===== src/rtl/tbre_sweep_sched.sv =====
// tbre_sweep_sched: shares one TBRE revocation sweep engine between NREQ
// requesters. Each requester owns one range slot. A round-robin arbiter launches
// pending ranges with a single-cycle go strobe, then tracks the engine status
// through start and completion. It reports done/err per requester and counts
// completed sweeps (epoch).
//
// Handshake: a request is accepted on a rising clock edge where
// req_valid_i[i] & req_ready_o[i] are both high. req_ready_o[i] is simply
// "slot i has nothing pending", so only one request per requester can be
// pending. A slot freed at an edge becomes ready for the following cycle.
module tbre_sweep_sched #(
    parameter int NREQ = 2,
    parameter int AW   = 32,
    parameter int TMO  = 255
) (
    input  logic                pclk_i,
    input  logic                prst_i,
    input  logic [NREQ-1:0]     req_valid_i,
    input  logic [NREQ*AW-1:0]  req_start_i,
    input  logic [NREQ*AW-1:0]  req_end_i,
    output logic [NREQ-1:0]     req_ready_o,
    output logic [NREQ-1:0]     done_o,
    output logic [NREQ-1:0]     err_o,
    output logic [AW-1:0]       tbre_start_addr_o,
    output logic [AW-1:0]       tbre_end_addr_o,
    output logic                tbre_go_o,
    input  logic                tbre_stat_i,
    output logic [30:0]         epoch_o,
    output logic                busy_o,
    output logic [1:0]          dbg_state_o
);

    localparam int IW = $clog2(NREQ);
    localparam int CW = $clog2(TMO + 1);

    typedef enum logic [1:0] {
        S_IDLE       = 2'd0,
        S_LAUNCH     = 2'd1,
        S_WAIT_START = 2'd2,
        S_RUN        = 2'd3
    } state_t;

    state_t          r_state;
    state_t          w_state_nxt;
    logic [NREQ-1:0] r_pending;
    logic [AW-1:0]   r_slot_start [NREQ];
    logic [AW-1:0]   r_slot_end   [NREQ];
    logic [IW-1:0]   r_grant;
    logic [IW-1:0]   r_rr_ptr;
    logic [CW-1:0]   r_tmo_cnt;
    logic [30:0]     r_epoch;
    logic [NREQ-1:0] r_done;
    logic [NREQ-1:0] r_err;
    logic [AW-1:0]   r_start_addr;
    logic [AW-1:0]   r_end_addr;

    logic [NREQ-1:0] w_accept;
    logic [NREQ-1:0] w_range_ok;
    logic [IW-1:0]   w_pick;
    logic            w_found;
    logic            w_launch;
    logic            w_tmo_fire;
    logic            w_sweep_done;

    assign w_accept = req_valid_i & ~r_pending;

    // Range sanity per requester: end is inclusive, so end == start is legal.
    always_comb begin
        w_range_ok = '0;
        for (int i = 0; i < NREQ; i++) begin
            w_range_ok[i] = (req_end_i[i*AW +: AW] >= req_start_i[i*AW +: AW]);
        end
    end

    // Round-robin pick: first pending slot at or after rr_ptr, wrapping.
    // Scanning offsets high to low lets the smallest offset win.
    always_comb begin
        w_pick  = '0;
        w_found = 1'b0;
        for (int k = NREQ - 1; k >= 0; k--) begin
            if (r_pending[(int'(r_rr_ptr) + k) % NREQ]) begin
                w_pick  = IW'((int'(r_rr_ptr) + k) % NREQ);
                w_found = 1'b1;
            end
        end
    end

    // Next-state and control strobes for the launch/track FSM.
    always_comb begin
        w_state_nxt  = r_state;
        w_launch     = 1'b0;
        w_tmo_fire   = 1'b0;
        w_sweep_done = 1'b0;
        case (r_state)
            S_IDLE: begin
                // An externally busy engine holds off any launch.
                if (w_found && !tbre_stat_i) begin
                    w_launch    = 1'b1;
                    w_state_nxt = S_LAUNCH;
                end
            end
            S_LAUNCH: begin
                w_state_nxt = S_WAIT_START;
            end
            S_WAIT_START: begin
                if (tbre_stat_i) begin
                    w_state_nxt = S_RUN;
                end else if (r_tmo_cnt == CW'(TMO)) begin
                    w_tmo_fire  = 1'b1;
                    w_state_nxt = S_IDLE;
                end
            end
            S_RUN: begin
                // RUN is only entered with stat high, so stat low here is the fall.
                if (!tbre_stat_i) begin
                    w_sweep_done = 1'b1;
                    w_state_nxt  = S_IDLE;
                end
            end
            default: w_state_nxt = S_IDLE;
        endcase
    end

    // FSM state register; reset abandons any in-flight sweep.
    always_ff @(posedge pclk_i or posedge prst_i) begin
        if (prst_i) begin
            r_state <= S_IDLE;
        end else begin
            r_state <= w_state_nxt;
        end
    end

    // Grant capture: addresses change only on a grant and hold until the next one.
    always_ff @(posedge pclk_i or posedge prst_i) begin
        if (prst_i) begin
            r_grant      <= '0;
            r_rr_ptr     <= '0;
            r_start_addr <= '0;
            r_end_addr   <= '0;
        end else if (w_launch) begin
            r_grant      <= w_pick;
            r_rr_ptr     <= IW'((int'(w_pick) + 1) % NREQ);
            r_start_addr <= r_slot_start[w_pick];
            r_end_addr   <= r_slot_end[w_pick];
        end
    end

    // Start timeout counter: cleared at launch, counts cycles without stat.
    always_ff @(posedge pclk_i or posedge prst_i) begin
        if (prst_i) begin
            r_tmo_cnt <= '0;
        end else if (r_state == S_LAUNCH) begin
            r_tmo_cnt <= '0;
        end else if (r_state == S_WAIT_START && !tbre_stat_i && !w_tmo_fire) begin
            r_tmo_cnt <= r_tmo_cnt + CW'(1);
        end
    end

    // Request slots, pending bits, one-cycle done/err pulses and epoch counter.
    always_ff @(posedge pclk_i or posedge prst_i) begin
        if (prst_i) begin
            r_pending <= '0;
            r_done    <= '0;
            r_err     <= '0;
            r_epoch   <= '0;
            for (int i = 0; i < NREQ; i++) begin
                r_slot_start[i] <= '0;
                r_slot_end[i]   <= '0;
            end
        end else begin
            r_done <= '0;
            r_err  <= '0;
            for (int i = 0; i < NREQ; i++) begin
                if (w_accept[i]) begin
                    if (w_range_ok[i]) begin
                        r_slot_start[i] <= req_start_i[i*AW +: AW];
                        r_slot_end[i]   <= req_end_i[i*AW +: AW];
                        r_pending[i]    <= 1'b1;
                    end else begin
                        r_err[i] <= 1'b1;
                    end
                end
            end
            // The granted slot is pending, hence not ready, so it cannot
            // collide with an accept in the same cycle.
            if (w_tmo_fire) begin
                r_err[r_grant]     <= 1'b1;
                r_pending[r_grant] <= 1'b0;
            end
            if (w_sweep_done) begin
                r_done[r_grant]    <= 1'b1;
                r_pending[r_grant] <= 1'b0;
                r_epoch            <= r_epoch + 31'd1;
            end
        end
    end

    assign req_ready_o       = ~r_pending;
    assign done_o            = r_done;
    assign err_o             = r_err;
    assign tbre_start_addr_o = r_start_addr;
    assign tbre_end_addr_o   = r_end_addr;
    assign tbre_go_o         = (r_state == S_LAUNCH);
    assign epoch_o           = r_epoch;
    assign busy_o            = (r_state != S_IDLE);
    assign dbg_state_o       = r_state;

endmodule


===== config.mk =====
export PLATFORM = asap7
export DESIGN_NAME = tbre_sweep_sched
export DESIGN_NICKNAME = d
export VERILOG_FILES = /design/src/rtl/tbre_sweep_sched.sv
export SDC_FILE = /design/constraint.sdc
export NUM_CORES = 1
export LEC_CHECK = 0
export ABC_AREA = 0
export BUFFER_PORTS_ARGS = -buffer_cell BUFx4_ASAP7_75t_R
export CAP_MARGIN = 0
export CORE_AREA = 1.2 1.2 19.6 19.8
export CORNER = BC
export CTS_BUF_LIST = BUFx8_ASAP7_75t_R
export CTS_CLUSTER_SIZE = 8
export DETAILED_ROUTE_END_ITERATION = 12
export DIE_AREA = 0 0 20.8 21
export PLACE_DENSITY = 0.84
export SYNTH_ARGS = -nofsm -noshare
export SYNTH_HDL_FRONTEND = slang
export SYNTH_SLANG_ARGS = --single-unit

===== constraint.sdc =====
# times in ps, capacitances in fF
create_clock -name pclk_i -period 1380 [get_ports pclk_i]
set_input_delay 138 -clock pclk_i [delete_from_list [all_inputs] [get_ports pclk_i]]
set_output_delay 138 -clock pclk_i [all_outputs]
set_load 0.5 [all_outputs]

Word-level counts from Yosys, hierarchy flattened. Index checks and enable logic that the tools add are counted.

Bits in registers: 241. Output and inout port bits: 105.

$add $sub $neg: 4. $lt $le $gt $ge: 7. Equal/unequal tests: 7. Muxes and demuxes: 43. Bitwise gates (word level): 8. Reduce and logical (&&, ||, !) cells: 12.

Operators with widths (number): 2-to-1 mux 32 bit (6); greater-or-equal comparator 32 bit (2); adder 31 x 1 -> 31 bit (second input constant) (1); 2-to-1 mux 1 bit (25); 2-to-1 mux 2 bit (8); 2-to-1 mux 8 bit (2); adder 8 x 1 -> 8 bit (second input constant) (1); == test 8 bit (second input constant) (1); case mux 2 bit (4 select lines) (1); bitwise AND 2 bit (3); == test 2 bit (second input constant) (2); logical AND 1 bit (4); less-than comparator 1 x 2 -> 1 bit (second input constant) (2); inequality test 2 bit (second input constant) (2); inverter 2 bit (2); AND reduction 2 bit (2); nonzero test 2 bit (2); less-than comparator 2 x 3 -> 1 bit (second input constant) (1); inequality test 3 bit (second input constant) (1); AND reduction 3 bit (1); adder 1 bit (second input constant) (2); == test 2 x 1 -> 1 bit (second input constant) (1); greater-or-equal comparator 2 bit (second input constant) (1); zero test 1 bit (2); other kinds (6) (6).

Depth between registers and ports, before layout. Gate-level depths: netlist (run 1).

Depth after elaboration: 11. Gate-level depth with buffers: 9.

Worst setup path before layout (run 1). Ideal clock, no wire load.

Path kind: input port to flip-flop. From: input tbre_stat_i. To: register r_epoch[30], in the netlist epoch_o[30]. Arrival: 366.2 ps. Data required time: 1364.8 ps. Setup slack: 998.6 ps. Stages: 7. Buffers on the path: 0. Path through: OR3x2 -> OR5x1 -> OR3x2 -> OR5x1 -> OR5x1 -> OR3x1 -> XNOR2x1.

Cells in the longest elaborated chain, start to end: 2.

RTL lines: start: declaration (RTL line 27) `input logic tbre_stat_i,`; 2-to-1 mux 1 bit (RTL line 115) `if (!tbre_stat_i) begin`; 2-to-1 mux 1 bit (RTL line 94) `case (r_state)`; end signal: assignment (RTL line 193) `r_epoch <= r_epoch + 31'd1;`; end: declaration (RTL line 51) `logic [30:0] r_epoch;`.

Every way passes these cells. A chain may end at the register's enable or synchronous reset.

Worst setup path in the final report (run 1).
From: input req_start_i[38]. To: register r_slot_end[30] (netlist name).

Cells in the longest elaborated chain, start to end: 2.

RTL lines: start: declaration (RTL line 19) `input logic [NREQ*AW-1:0] req_start_i,`; greater-or-equal comparator 32 bit (RTL line 71) `w_range_ok[i] = (req_end_i[i*AW +: AW] >= req_start_i[i*AW +: AW]);`; AND reduction 2 bit (no line); end signal: indexed assignment (RTL line 177) `r_slot_end[i] <= req_end_i[i*AW +: AW];`; end: declaration (RTL line 47) `logic [AW-1:0] r_slot_end [NREQ];`.

Every way passes these cells.

==> summary.md, run 1 <==
| Metric | Value |
|---|---|
| Largest net degree at the start of global routing | slightly above 100 |
| Layout overhead on the synthesized area | 19.9% |
| Critical path class | in -> reg |
| Grt total ovfl | 0 |
| Post CTS Setup Buffer Count | 0 |
| M3 wire length | roughly 2.3 mm |
| Main synth FF type | DFFASRHQNx1 |
| Power consumption | 1.25 mW |
| Drt total wl | between 4 and 5 mm |
| Die Ht | 21 um |
| # port buffers | 237 |
| Antenna diodes | 0 |
| Slowest CP cell | AOI211x1 |
| Worst path required time | between 1000 and 1500 ps |
| Clock latency at the later pin of the worst-skew pair | between 60 and 70 ps |
| Vias per cell | a little under 8 |
| Lkg Pwr | between 100 and 150 nW |
| Outcome | finished, final reports clean |
| Crit path cell chain | BUFx4 > XNOR2x2 > OA211x2 > OA211x2 > OAI21x1 > AOI211x1 > BUFx3 > OR5x1 > OA211x2 |
| Data arrival, critical path | ~500 ps |
| Largest area contributor in the netlist | DFFASRHQNx1 |
| Avg Cell Area, Syn | 0.145 um^2 |
| Fillers | approximately 1,700 |
| Min-Delay Path Class | reg -> reg |
| Top-area cell type share of the netlist area | 0.457 |
| Standard-cell rows | 68 |
| Total CTS buffers | 36 |
| Finished Layout Cells | approximately 2,000 |
| Hpwl dp | ~3.4 mm |
| Remaining DRCs | 0 |
| Cell area after synthesis | between 150 and 200 um^2 |
| Flop pwr share | 0.434 |
| M4 WL | 775 um |
| Internal | 0.845 mW |
| Die area | 437 um^2 |
| Synth area leaders | DFFASRHQNx1 46%, INVx1 6.8%, OA222x2 5.7% |
| Reg2reg setup slack | 1031 ps |
| Commonest cells after routing, fill and taps aside | 309 x INVx1, 241 x DFFASRHQNx1, 241 x TIEHIx1, 237 x BUFx4, 92 x OA211x2 |
| Initial DRC Count | ~500 |
| Max stage delay on crit path | ~110 ps |
| Placed Cells incl. Taps | 1,915 |
| Seq/Total Area, Yosys | 0.457 |
| Final core utilization | 0.713 |
| # IOs | approximately 240 |
| Leading cell type in the layout, fill and taps excluded | INVx1 |
| GP Congestion | just over 0.6 |
| Fin. Hold Viols | 0 |
| CTS max path bufs | 3 |
| Synth Register Bits | roughly 240 |
| Clk root buf | BUFx8 |
| Worst Path Max Fanout | 33 |
| CTS tree | built |
| VDD IR max | roughly 0.0015 V |
| Clock sink count | 241 |
| First-pass GRT wire length | 7.44 mm |
| DIE WIDTH | about 21 um |
| Gr usage total | 0.131 |
| M2 wire length | approximately 1.5 mm |
| Syn Inst Count | 1,382 |
| Worst setup SP type | primary input |
| Fmax | 2230 MHz |
| Area of the multi-input gates | about 88 um^2 |
| Buf/Inv on CP | 2 |
| DRT Pass-1 Iters | 4 |
| Core Region | ~340 um^2 |
| Critical path's top delay family | compound AO/OA/AOI/OAI gates |
| RSZ-0062 raised after global routing | false |
| Register area | approximately 91 um^2 |
| Clk_skew | 3.65 ps |
| DR vias | about 15,000 |
| Crit. Startpoint | req_start_i[38] |
| CTS H-Tree Depth | 2 |
| RR Startpoint | dbg_state_o[1]$_DFFE_PP0P_ |
| Clock transition at path regs | between 10 and 15 ps |
| Comb pwr share | 0.394 |
| Final hold slack | approximately 39 ps |
| Initial Util | 0.595 |
| Warnings, synthesis | 1 |
| PostCTS Resize Cnt | 0 |
| Pwr Density | 5210 mW/mm^2 |
| Clock Power Share | 0.171 |
| Crit path time final | about 450 ps |
| # hold bufs at CTS | 0 |
| Vias in the first global route | 13,800 |
| Critical Path Sink Type | flip-flop |
| Count of final max-slew check failures | 0 |
| Routed wire per std cell | ~2.5 um |
| Share of layout cells above drive strength 1 | 0.348 |
| Layout Nets | a little under 2,000 |
| Tcrit/Tclk final | 0.325 |
| Top cell by count, worst path | OA211x2 |
| Worst slew margin | 0.146 |
| Total of max-cap violations | 0 |
| Worst slew pin tran | about 270 ps |
| Setup total negative slack | 0 ps |
| Synth unique cells | 40 |
| Sw frac | 0.323 |
| ANT nets after route | 0 |
| Synth async-reset ratio | 1.00 |
| Finish-stage setup viols | 0 |
| Net switching power | 0.403 mW |
| Hold Crit Start | r_rr_ptr$_DFFE_PP0P_ |
worst register-to-register path, stage by stage, from the launching register on:
cell,delay (ps)
DFFASRHQNx1,53
NAND2x1,26
AOI211x1,11
BUFx3,55
NAND2x2,124
OA222x2,67
INVx1,7
state kept, by name, summed over array words and instances (netlist names):
name	count
r_slot_start	64
dbg_state_o	2
tbre_start_addr_o	32
r_grant	1
r_rr_ptr	1
r_slot_end	64
err_o	2
r_pending	2
epoch_o	31
tbre_end_addr_o	32
done_o	2
r_tmo_cnt	8
metal layers:
| metal | up-vias | GRT usage | part of all wire |
|---|---|---|---|
| M7 | - | 0 | 0 |
| M6 | 0 | 0 | 0 |
| M5 | 0 | 0.0286 | 0.034 |
| M4 | 171 | 0.0389 | 0.16 |
| M3 | 1465 | 0.266 | 0.49 |
| M2 | 8309 | 0.310 | 0.32 |
| M1 | 5365 | - | - |
path summary, 6_finish.rpt:
| check | to | cells after the start |
|---|---|---|
| max | r_slot_end[30]$_DFFE_PP0P_ | 9 |
| max reg2reg | tbre_start_addr_o[22]$_DFFE_PP0P_ | 6 |
| min | r_rr_ptr$_DFFE_PP0P_ | 1 |
| max in group asynchronous | tbre_start_addr_o[17]$_DFFE_PP0P_ | 3 |
| min in group asynchronous | tbre_start_addr_o[29]$_DFFE_PP0P_ | 2 |
| min reg2reg | r_rr_ptr$_DFFE_PP0P_ | 1 |
cell type report:
| type | instances | area share |
|---|---|---|
| tie | 241 | 0.0440 |
| clock inverter | 2 | 0.000608 |
| inverter | 309 | 0.0565 |
| multi-input combinational | 740 | 0.369 |
| timing repair buffer | 248 | 0.105 |
| tap | 136 | 0.0165 |
| clock buffer | 37 | 0.0270 |
| sequential | 241 | 0.381 |
kinds of logic (layout without fill, tap and decap cells):
logic type	count (synthesis)	in the layout	synth area share
AOI/OAI and AO/OA	312	312	0.217
xor gates and xnor gates	65	65	0.0522
adders and majority gates	4	4	0.00263
buffers and inverters	400	596	0.101
DFF	241	241	0.457
other	1	241	0.000219
and+or+nand+nor	359	359	0.170
power groups by stage:
stage	registers, mW	clock network (mW)	logic [mW]
2_1_floorplan	0.528	0	0.354
3_3_place_gp	0.542	0	0.480
3_5_place_dp	0.543	0	0.489
4_1_cts	0.539	0.214	0.490
5_1_grt	0.548	0.223	0.516
6_report	0.542	0.214	0.492
through the flow:
step           setup WS (ps)  area (um^2)
2_1_floorplan            784          210
3_3_place_gp             884          233
3_5_place_dp             882          233
4_1_cts                  942          240
5_1_grt                  930          240
6_report                 932          240
Yosys cell counts (11+ instances only):
cell	count
NAND2x1	77
OAI21x1	23
OR3x1	18
OA222x2	65
BUFx2	90
INVx1	309
OR5x1	69
OA211x2	92
OR2x2	76
AND2x2	19
XNOR2x2	59
AO21x1	11
AOI22x1	69
DFFASRHQNx1	241
NOR2x1	70
No activity file was read; power rests on OpenSTA's default activity.
==> run 2: changes to the inputs <==
CORE_AREA = 1.2 1.2 19.8 20   (was 1.2 1.2 19.6 19.8)
DIE_AREA = 0 0 21 21.2   (was 0 0 20.8 21)
PLACE_DENSITY = 0.82   (was 0.84)
clock period = 420 ps   (was 1380 ps; I/O delays follow)
==> run 2 against run 1 <==
Against the previous run:
- first-iteration DRC count shrank 9.6%
- die area grew 1.9%
- via count down 0.12%
- register-to-register slack lost 930 ps
- critical endpoint is now epoch_o[30]$_DFFE_PP0P_
- largest power group unchanged
- highest routed layer is now M6
==> summary.md, run 2 (synthesis gave the netlist of run 1 again) <==
| Metric | Value |
|---|---|
| Outcome | finished, final reports clean |
| Grt total ovfl | 0 (unchanged) |
| Vias in the first global route | 14,000 (+1.0%) |
| Clock transition at path regs | 10 ps (about the same) |
| Standard-cell rows | 69 (+1.5%) |
| DIE WIDTH | 21 um (+0.96%) |
| Net switching power | 1.34 mW (+230%) |
| ANT nets after route | 0 (unchanged) |
| Leading cell type in the layout, fill and taps excluded | INVx1 |
| Core Region | 345 um^2 (+2.7%) |
| Vias per cell | 7.76 (-0.98%) |
| GP Congestion | 0.595 (-1.9%) |
| Critical Path Sink Type | flip-flop |
| Clock sink count | 241 (unchanged) |
| Worst path required time | 464 ps (-968 ps) |
| # hold bufs at CTS | 2 (+2) |
| # IOs | 238 (unchanged) |
| Gr usage total | 0.130 (-0.00118) |
| Antenna diodes | 0 (unchanged) |
| CTS H-Tree Depth | 2 (unchanged) |
| Register area | 91.4 um^2 (unchanged) |
| Area of the multi-input gates | 88.5 um^2 (unchanged) |
| Initial DRC Count | 451 (-9.6%) |
| Total CTS buffers | 36 (unchanged) |
| Regs by FF count | r_slot_end: 64 flops, r_slot_start: 64 flops |
| Sw frac | 0.326 (+0.00259) |
| Tcrit/Tclk final | 0.765 |
| Flop pwr share | 0.434 (about the same) |
| First-pass GRT wire length | 7.50 mm (+0.83%) |
| Fin. Hold Viols | 0 (unchanged) |
| PostCTS Resize Cnt | 0 (unchanged) |
| Layout Nets | 1,963 (+0.67%) |
| Worst slew pin tran | 282 ps (+9.22 ps) |
| Pwr Density | 17,000 mW/mm^2 (+230%) |
| Post CTS Setup Buffer Count | 0 (unchanged) |
| Crit path time final | 321 ps |
| Internal | 2.77 mW (+230%) |
| DRT Pass-1 Iters | 4 (unchanged) |
| Clk root buf | BUFx8 |
| Worst Path Max Fanout | 8 (-76%) |
| DR vias | 15,300 (-0.12%) |
| Total of max-cap violations | 0 (unchanged) |
| Lkg Pwr | 119 nW (+1.7%) |
| Commonest cells after routing, fill and taps aside | 309 x INVx1, 241 x DFFASRHQNx1, 241 x TIEHIx1, 237 x BUFx4, 92 x OA211x2 |
| VDD IR max | 0.00541 V (+270%) |
| Hpwl dp | 3.49 mm (+2.5%) |
| Largest net degree at the start of global routing | 82 (-19%) |
| Routed wire per std cell | 2.49 um (+1.2%) |
| Power consumption | 4.11 mW (+230%) |
| RSZ-0062 raised after global routing | false |
| Initial Util | 0.579 (-0.0155) |
| CTS max path bufs | 3 (unchanged) |
| Setup total negative slack | 0 ps (unchanged) |
| CTS tree | built |
| Data arrival, critical path | 366 ps (-135 ps) |
| Remaining DRCs | 0 (unchanged) |
| Fillers | 1,775 (+6.0%) |
| # port buffers | 237 (unchanged) |
| Worst slew margin | 0.117 (-0.0288) |
| Die Ht | 21.2 um (+0.95%) |
| Clock Power Share | 0.173 (+0.002) |
| Critical path class | reg -> reg |
| Clock latency at the later pin of the worst-skew pair | 61 ps (about the same) |
| Worst setup SP type | flip-flop |
| Comb pwr share | 0.393 (about the same) |
| Clk_skew | 3.84 ps (+0.182 ps) |
| Layout overhead on the synthesized area | 20.8% |
| Min-Delay Path Class | in -> reg |
| Drt total wl | 4.92 mm (+2.1%) |
| Count of final max-slew check failures | 0 (unchanged) |
| Share of layout cells above drive strength 1 | 0.354 (+0.00533) |
| Fmax | around 3100 MHz |
| Die area | 445 um^2 (+1.9%) |
| Finish-stage setup viols | 0 (unchanged) |
[run 2: worst max-delay path, cell delays in order, from the launching register on]
cell         delay (ps)
DFFASRHQNx1          54
OR3x2                41
OR5x1                42
OR3x2                36
OR5x1                47
OR5x1                44
OR3x1                28
XNOR2x1              10
[run 2: area by class of cell]
type,count,area share
clock buffer,37,0.0268
clock inverter,4,0.00121
inverter,309,0.0562
multi-input combinational,740,0.366
sequential,241,0.378
tap,138,0.0167
tie,241,0.0437
timing repair buffer,261,0.111
[run 2: worst paths after layout]
kind	to	start	slack, ps	depth (start not counted)
max	epoch_o[30]$_DFFE_PP0P_	dbg_state_o[1]$_DFFE_PP0P_	99	7
min	r_slot_start[32]$_DFFE_PP0P_	req_start_i[0]	3	3
max reg2reg	epoch_o[30]$_DFFE_PP0P_	dbg_state_o[1]$_DFFE_PP0P_	99	7
min reg2reg	r_slot_start[58]$_DFFE_PP0P_	r_slot_start[58]$_DFFE_PP0P_	39	1
max in group asynchronous	r_rr_ptr$_DFFE_PP0P_	prst_i	256	4
min in group asynchronous	tbre_start_addr_o[29]$_DFFE_PP0P_	prst_i	6	3
[run 2: stage by stage]
step	worst slack, ps	util	hold slack, ps	cell area, um^2	instances
floorplan	121	-	37.0	210	1622
global placement	95.0	0.680	37.9	235	1927
detailed placement	92.9	0.680	38.3	235	1927
CTS	101	0.700	0.536	241	1970
global route	93.3	0.700	0.201	241	1971
finish	98.6	0.700	2.56	241	1971
[run 2: power by group through the flow]
stage,Sequential (mW),Clock [mW],Combinational (mW)
floorplan,1.72,0,1.16
detailed placement,1.79,0,1.60
global placement,1.78,0,1.58
finish,1.78,0.709,1.61
CTS,1.78,0.711,1.61
global route,1.80,0.740,1.69
[run 2: layer usage]
layer	wire, um	GRT usage
M2	1600	0.305
M3	2380	0.259
M4	748	0.0427
M5	184	0.0341
M6	2	0
M7	0	0
==> run 3: changes to the inputs <==
clock period = 330 ps   (was 420 ps; I/O delays follow)
==> run 3 against run 2 <==
Against the previous run:
- clock power up 30%
- sequential share of layout area down 0.92 points
- worst setup slack lost 76 ps
- combinational power grew 29%
==> summary.md, run 3 (synthesis gave the netlist of run 1 again) <==
| Metric | Value |
|---|---|
| Outcome | finished, final reports clean |
| Reg2reg setup slack | 23 ps (-76 ps) |
| Critical path class | reg -> reg |
| Power consumption | 5.26 mW (+28%) |
| M2 wire length | 1.59 mm (-0.81%) |
| Min-Delay Path Class | in -> reg |
| Share of layout cells above drive strength 1 | 0.380 (+0.0261) |
| Worst hold endpoint | r_slot_start[44]$_DFFE_PP0P_ |
| Vias in the first global route | 14,300 (+2.5%) |
| Routed wire per std cell | 2.44 um (-2.3%) |
| VDD IR max | 0.00564 V (+4.4%) |
| Internal | 3.55 mW (+28%) |
| Hold Crit Start | req_start_i[12] |
| Antenna diodes | 0 (unchanged) |
| Setup total negative slack | 0 ps (unchanged) |
| Worst slew margin | 0.367 (+0.250) |
| GP Congestion | 0.577 (-3.0%) |
| Data arrival, critical path | 351 ps (-14 ps) |
| Drt total wl | 4.99 mm (+1.5%) |
| Initial DRC Count | 439 (-2.7%) |
| CTS tree | built |
| Gr usage total | 0.133 (+0.00252) |
| Initial Util | 0.579 (unchanged) |
| DIE WIDTH | 21 um (unchanged) |
| CTS H-Tree Depth | 2 (unchanged) |
| Worst reg2reg path depth | 7 (unchanged) |
| Clock Power Share | 0.175 (+0.002) |
| Layout Nets | 2,040 (+3.9%) |
| Tcrit/Tclk final | 0.932 (+0.166) |
| Die Ht | 21.2 um (unchanged) |
| Crit path time final | 307 ps (-14.0 ps) |
| RR Startpoint | epoch_o[2]$_DFFE_PP0P_ |
| Finish-stage setup viols | 0 (unchanged) |
| Standard-cell rows | 69 (unchanged) |
| DRT Pass-1 Iters | 4 (unchanged) |
| Clk_skew | 4.21 ps (+0.378 ps) |
| Worst path required time | 374 ps (-90 ps) |
| Core Region | 345 um^2 (unchanged) |
| Comb pwr share | 0.395 (+0.002) |
| Die area | 445 um^2 (unchanged) |
| Lkg Pwr | 124 nW (+3.8%) |
| Total of max-cap violations | 0 (unchanged) |
| M3 wire length | 2.46 mm (+3.5%) |
| Worst slew pin tran | 202 ps (-80.0 ps) |
| Hpwl dp | 3.54 mm (+1.4%) |
| R2r endpoint | epoch_o[30]$_DFFE_PP0P_ |
| Clock transition at path regs | 10 ps (about the same) |
| Clock latency at the later pin of the worst-skew pair | 61 ps (about the same) |
| Worst Path Max Fanout | 6 (-2) |
| Regs by FF count | r_slot_end: 64 flops, r_slot_start: 64 flops |
| Leading cell type in the layout, fill and taps excluded | INVx1 |
| Fin. Hold Viols | 0 (unchanged) |
| Grt total ovfl | 0 (unchanged) |
| Post CTS Setup Buffer Count | 0 (unchanged) |
| First-pass GRT wire length | 7.67 mm (+2.3%) |
| ANT nets after route | 0 (unchanged) |
| Critical Path Sink Type | flip-flop |
| Count of final max-slew check failures | 0 (unchanged) |
| Total CTS buffers | 36 (unchanged) |
| Clock sink count | 241 (unchanged) |
| RSZ-0062 raised after global routing | false |
| Flop pwr share | 0.431 (-0.003) |
| Clk root buf | BUFx8 |
| # IOs | 238 (unchanged) |
| Vias per cell | 7.67 (-1.1%) |
| Net switching power | 1.71 mW (+28%) |
| Sw frac | 0.326 (+0.000392) |
| Commonest cells after routing, fill and taps aside | 309 x INVx1, 241 x DFFASRHQNx1, 241 x TIEHIx1, 237 x BUFx4, 92 x OA211x2 |
| Layout overhead on the synthesized area | 23.9% |
| Hold-critical path depth | 4 (+1) |
| CTS max path bufs | 3 (unchanged) |
| # port buffers | 237 (unchanged) |
| Largest net degree at the start of global routing | 79 (-3.7%) |
| Fmax | 3250 MHz (+4.5%) |
| Worst setup SP type | flip-flop |
| Pwr Density | 21,300 mW/mm^2 (+25%) |
| Remaining DRCs | 0 (unchanged) |
| DR vias | 15,700 (+2.7%) |
| M4 WL | 748 um (unchanged) |
run 3: changes by cell type in the layout (fill, tap and decap cells not counted):
cell	change
BUFx3	+10
BUFx8	+1
INVx4	+1
BUFx6f	+2
BUFx2	+65
INVx3	-2
run 3: area by class of cell:
type,count,area (um^2)
well taps,138,4.02
repair buffers,338,32.7
fillers,1696,97.6
tie cells,241,10.5
clock buffers,38,6.65
flip-flops and latches,241,91.4
clock inverters,3,0.233
inverters,309,13.6
multi-input cells,740,88.5
run 3: critical path: stages, from the launching register on:
cell and delay [ps]:
DFFASRHQNx1 50, OR5x1 38, OR4x1 34, OR3x2 35, OR5x1 47, OR5x1 44
OR3x1 29, XNOR2x1 10
run 3: routing by layer:
layer / up-vias / global-route usage / share of wire
M3: 1418 / 0.269 / 0.49
M7: - / 0 / 0
M4: 179 / 0.0405 / 0.15
M5: 0 / 0.0322 / 0.038
M1: 5548 / - / -
M2: 8565 / 0.309 / 0.32
M6: 0 / 0 / 0
run 3: through the flow:
step	util	instances	area (um^2)	hold WS, ps	worst slack, ps
floorplan	-	1622	210	35.3	30.7
global placement	0.683	1939	236	38.0	32.8
detailed placement	0.683	1939	236	38.3	29.8
CTS	0.717	2048	248	2.91	24.4
global route	0.717	2048	248	4.32	17.8
finish	0.717	2048	248	5.29	22.6
run 3: power by group through the flow:
| stage | clock, mW | sequential (mW) | combinational [mW] |
|---|---|---|---|
| after global routing | 0.955 | 2.29 | 2.17 |
| after floorplan | 0 | 2.19 | 1.48 |
| after CTS | 0.916 | 2.26 | 2.07 |
| final | 0.919 | 2.27 | 2.08 |
| after global placement | 0 | 2.27 | 2.01 |
| after detailed placement | 0 | 2.27 | 2.04 |
run 3: worst max-delay path by stage:
stage	start	endpoint	slack, ps	depth (start not counted)
CTS	epoch_o[2]$_DFFE_PP0P_	epoch_o[30]$_DFFE_PP0P_	24	7
global route	epoch_o[2]$_DFFE_PP0P_	epoch_o[30]$_DFFE_PP0P_	18	7
global placement	tbre_stat_i	epoch_o[30]$_DFFE_PP0P_	33	8
detailed placement	tbre_stat_i	epoch_o[30]$_DFFE_PP0P_	30	8
finish	epoch_o[2]$_DFFE_PP0P_	epoch_o[30]$_DFFE_PP0P_	23	7
floorplan	dbg_state_o[1]$_DFFE_PP0P_	epoch_o[30]$_DFFE_PP0P_	31	7
run 3: what timing repair did:
action                    4_1_cts  5_1_grt
hold buffers                   68        0
gates resized for setup         0        0
hold endpoints to repair      103        0
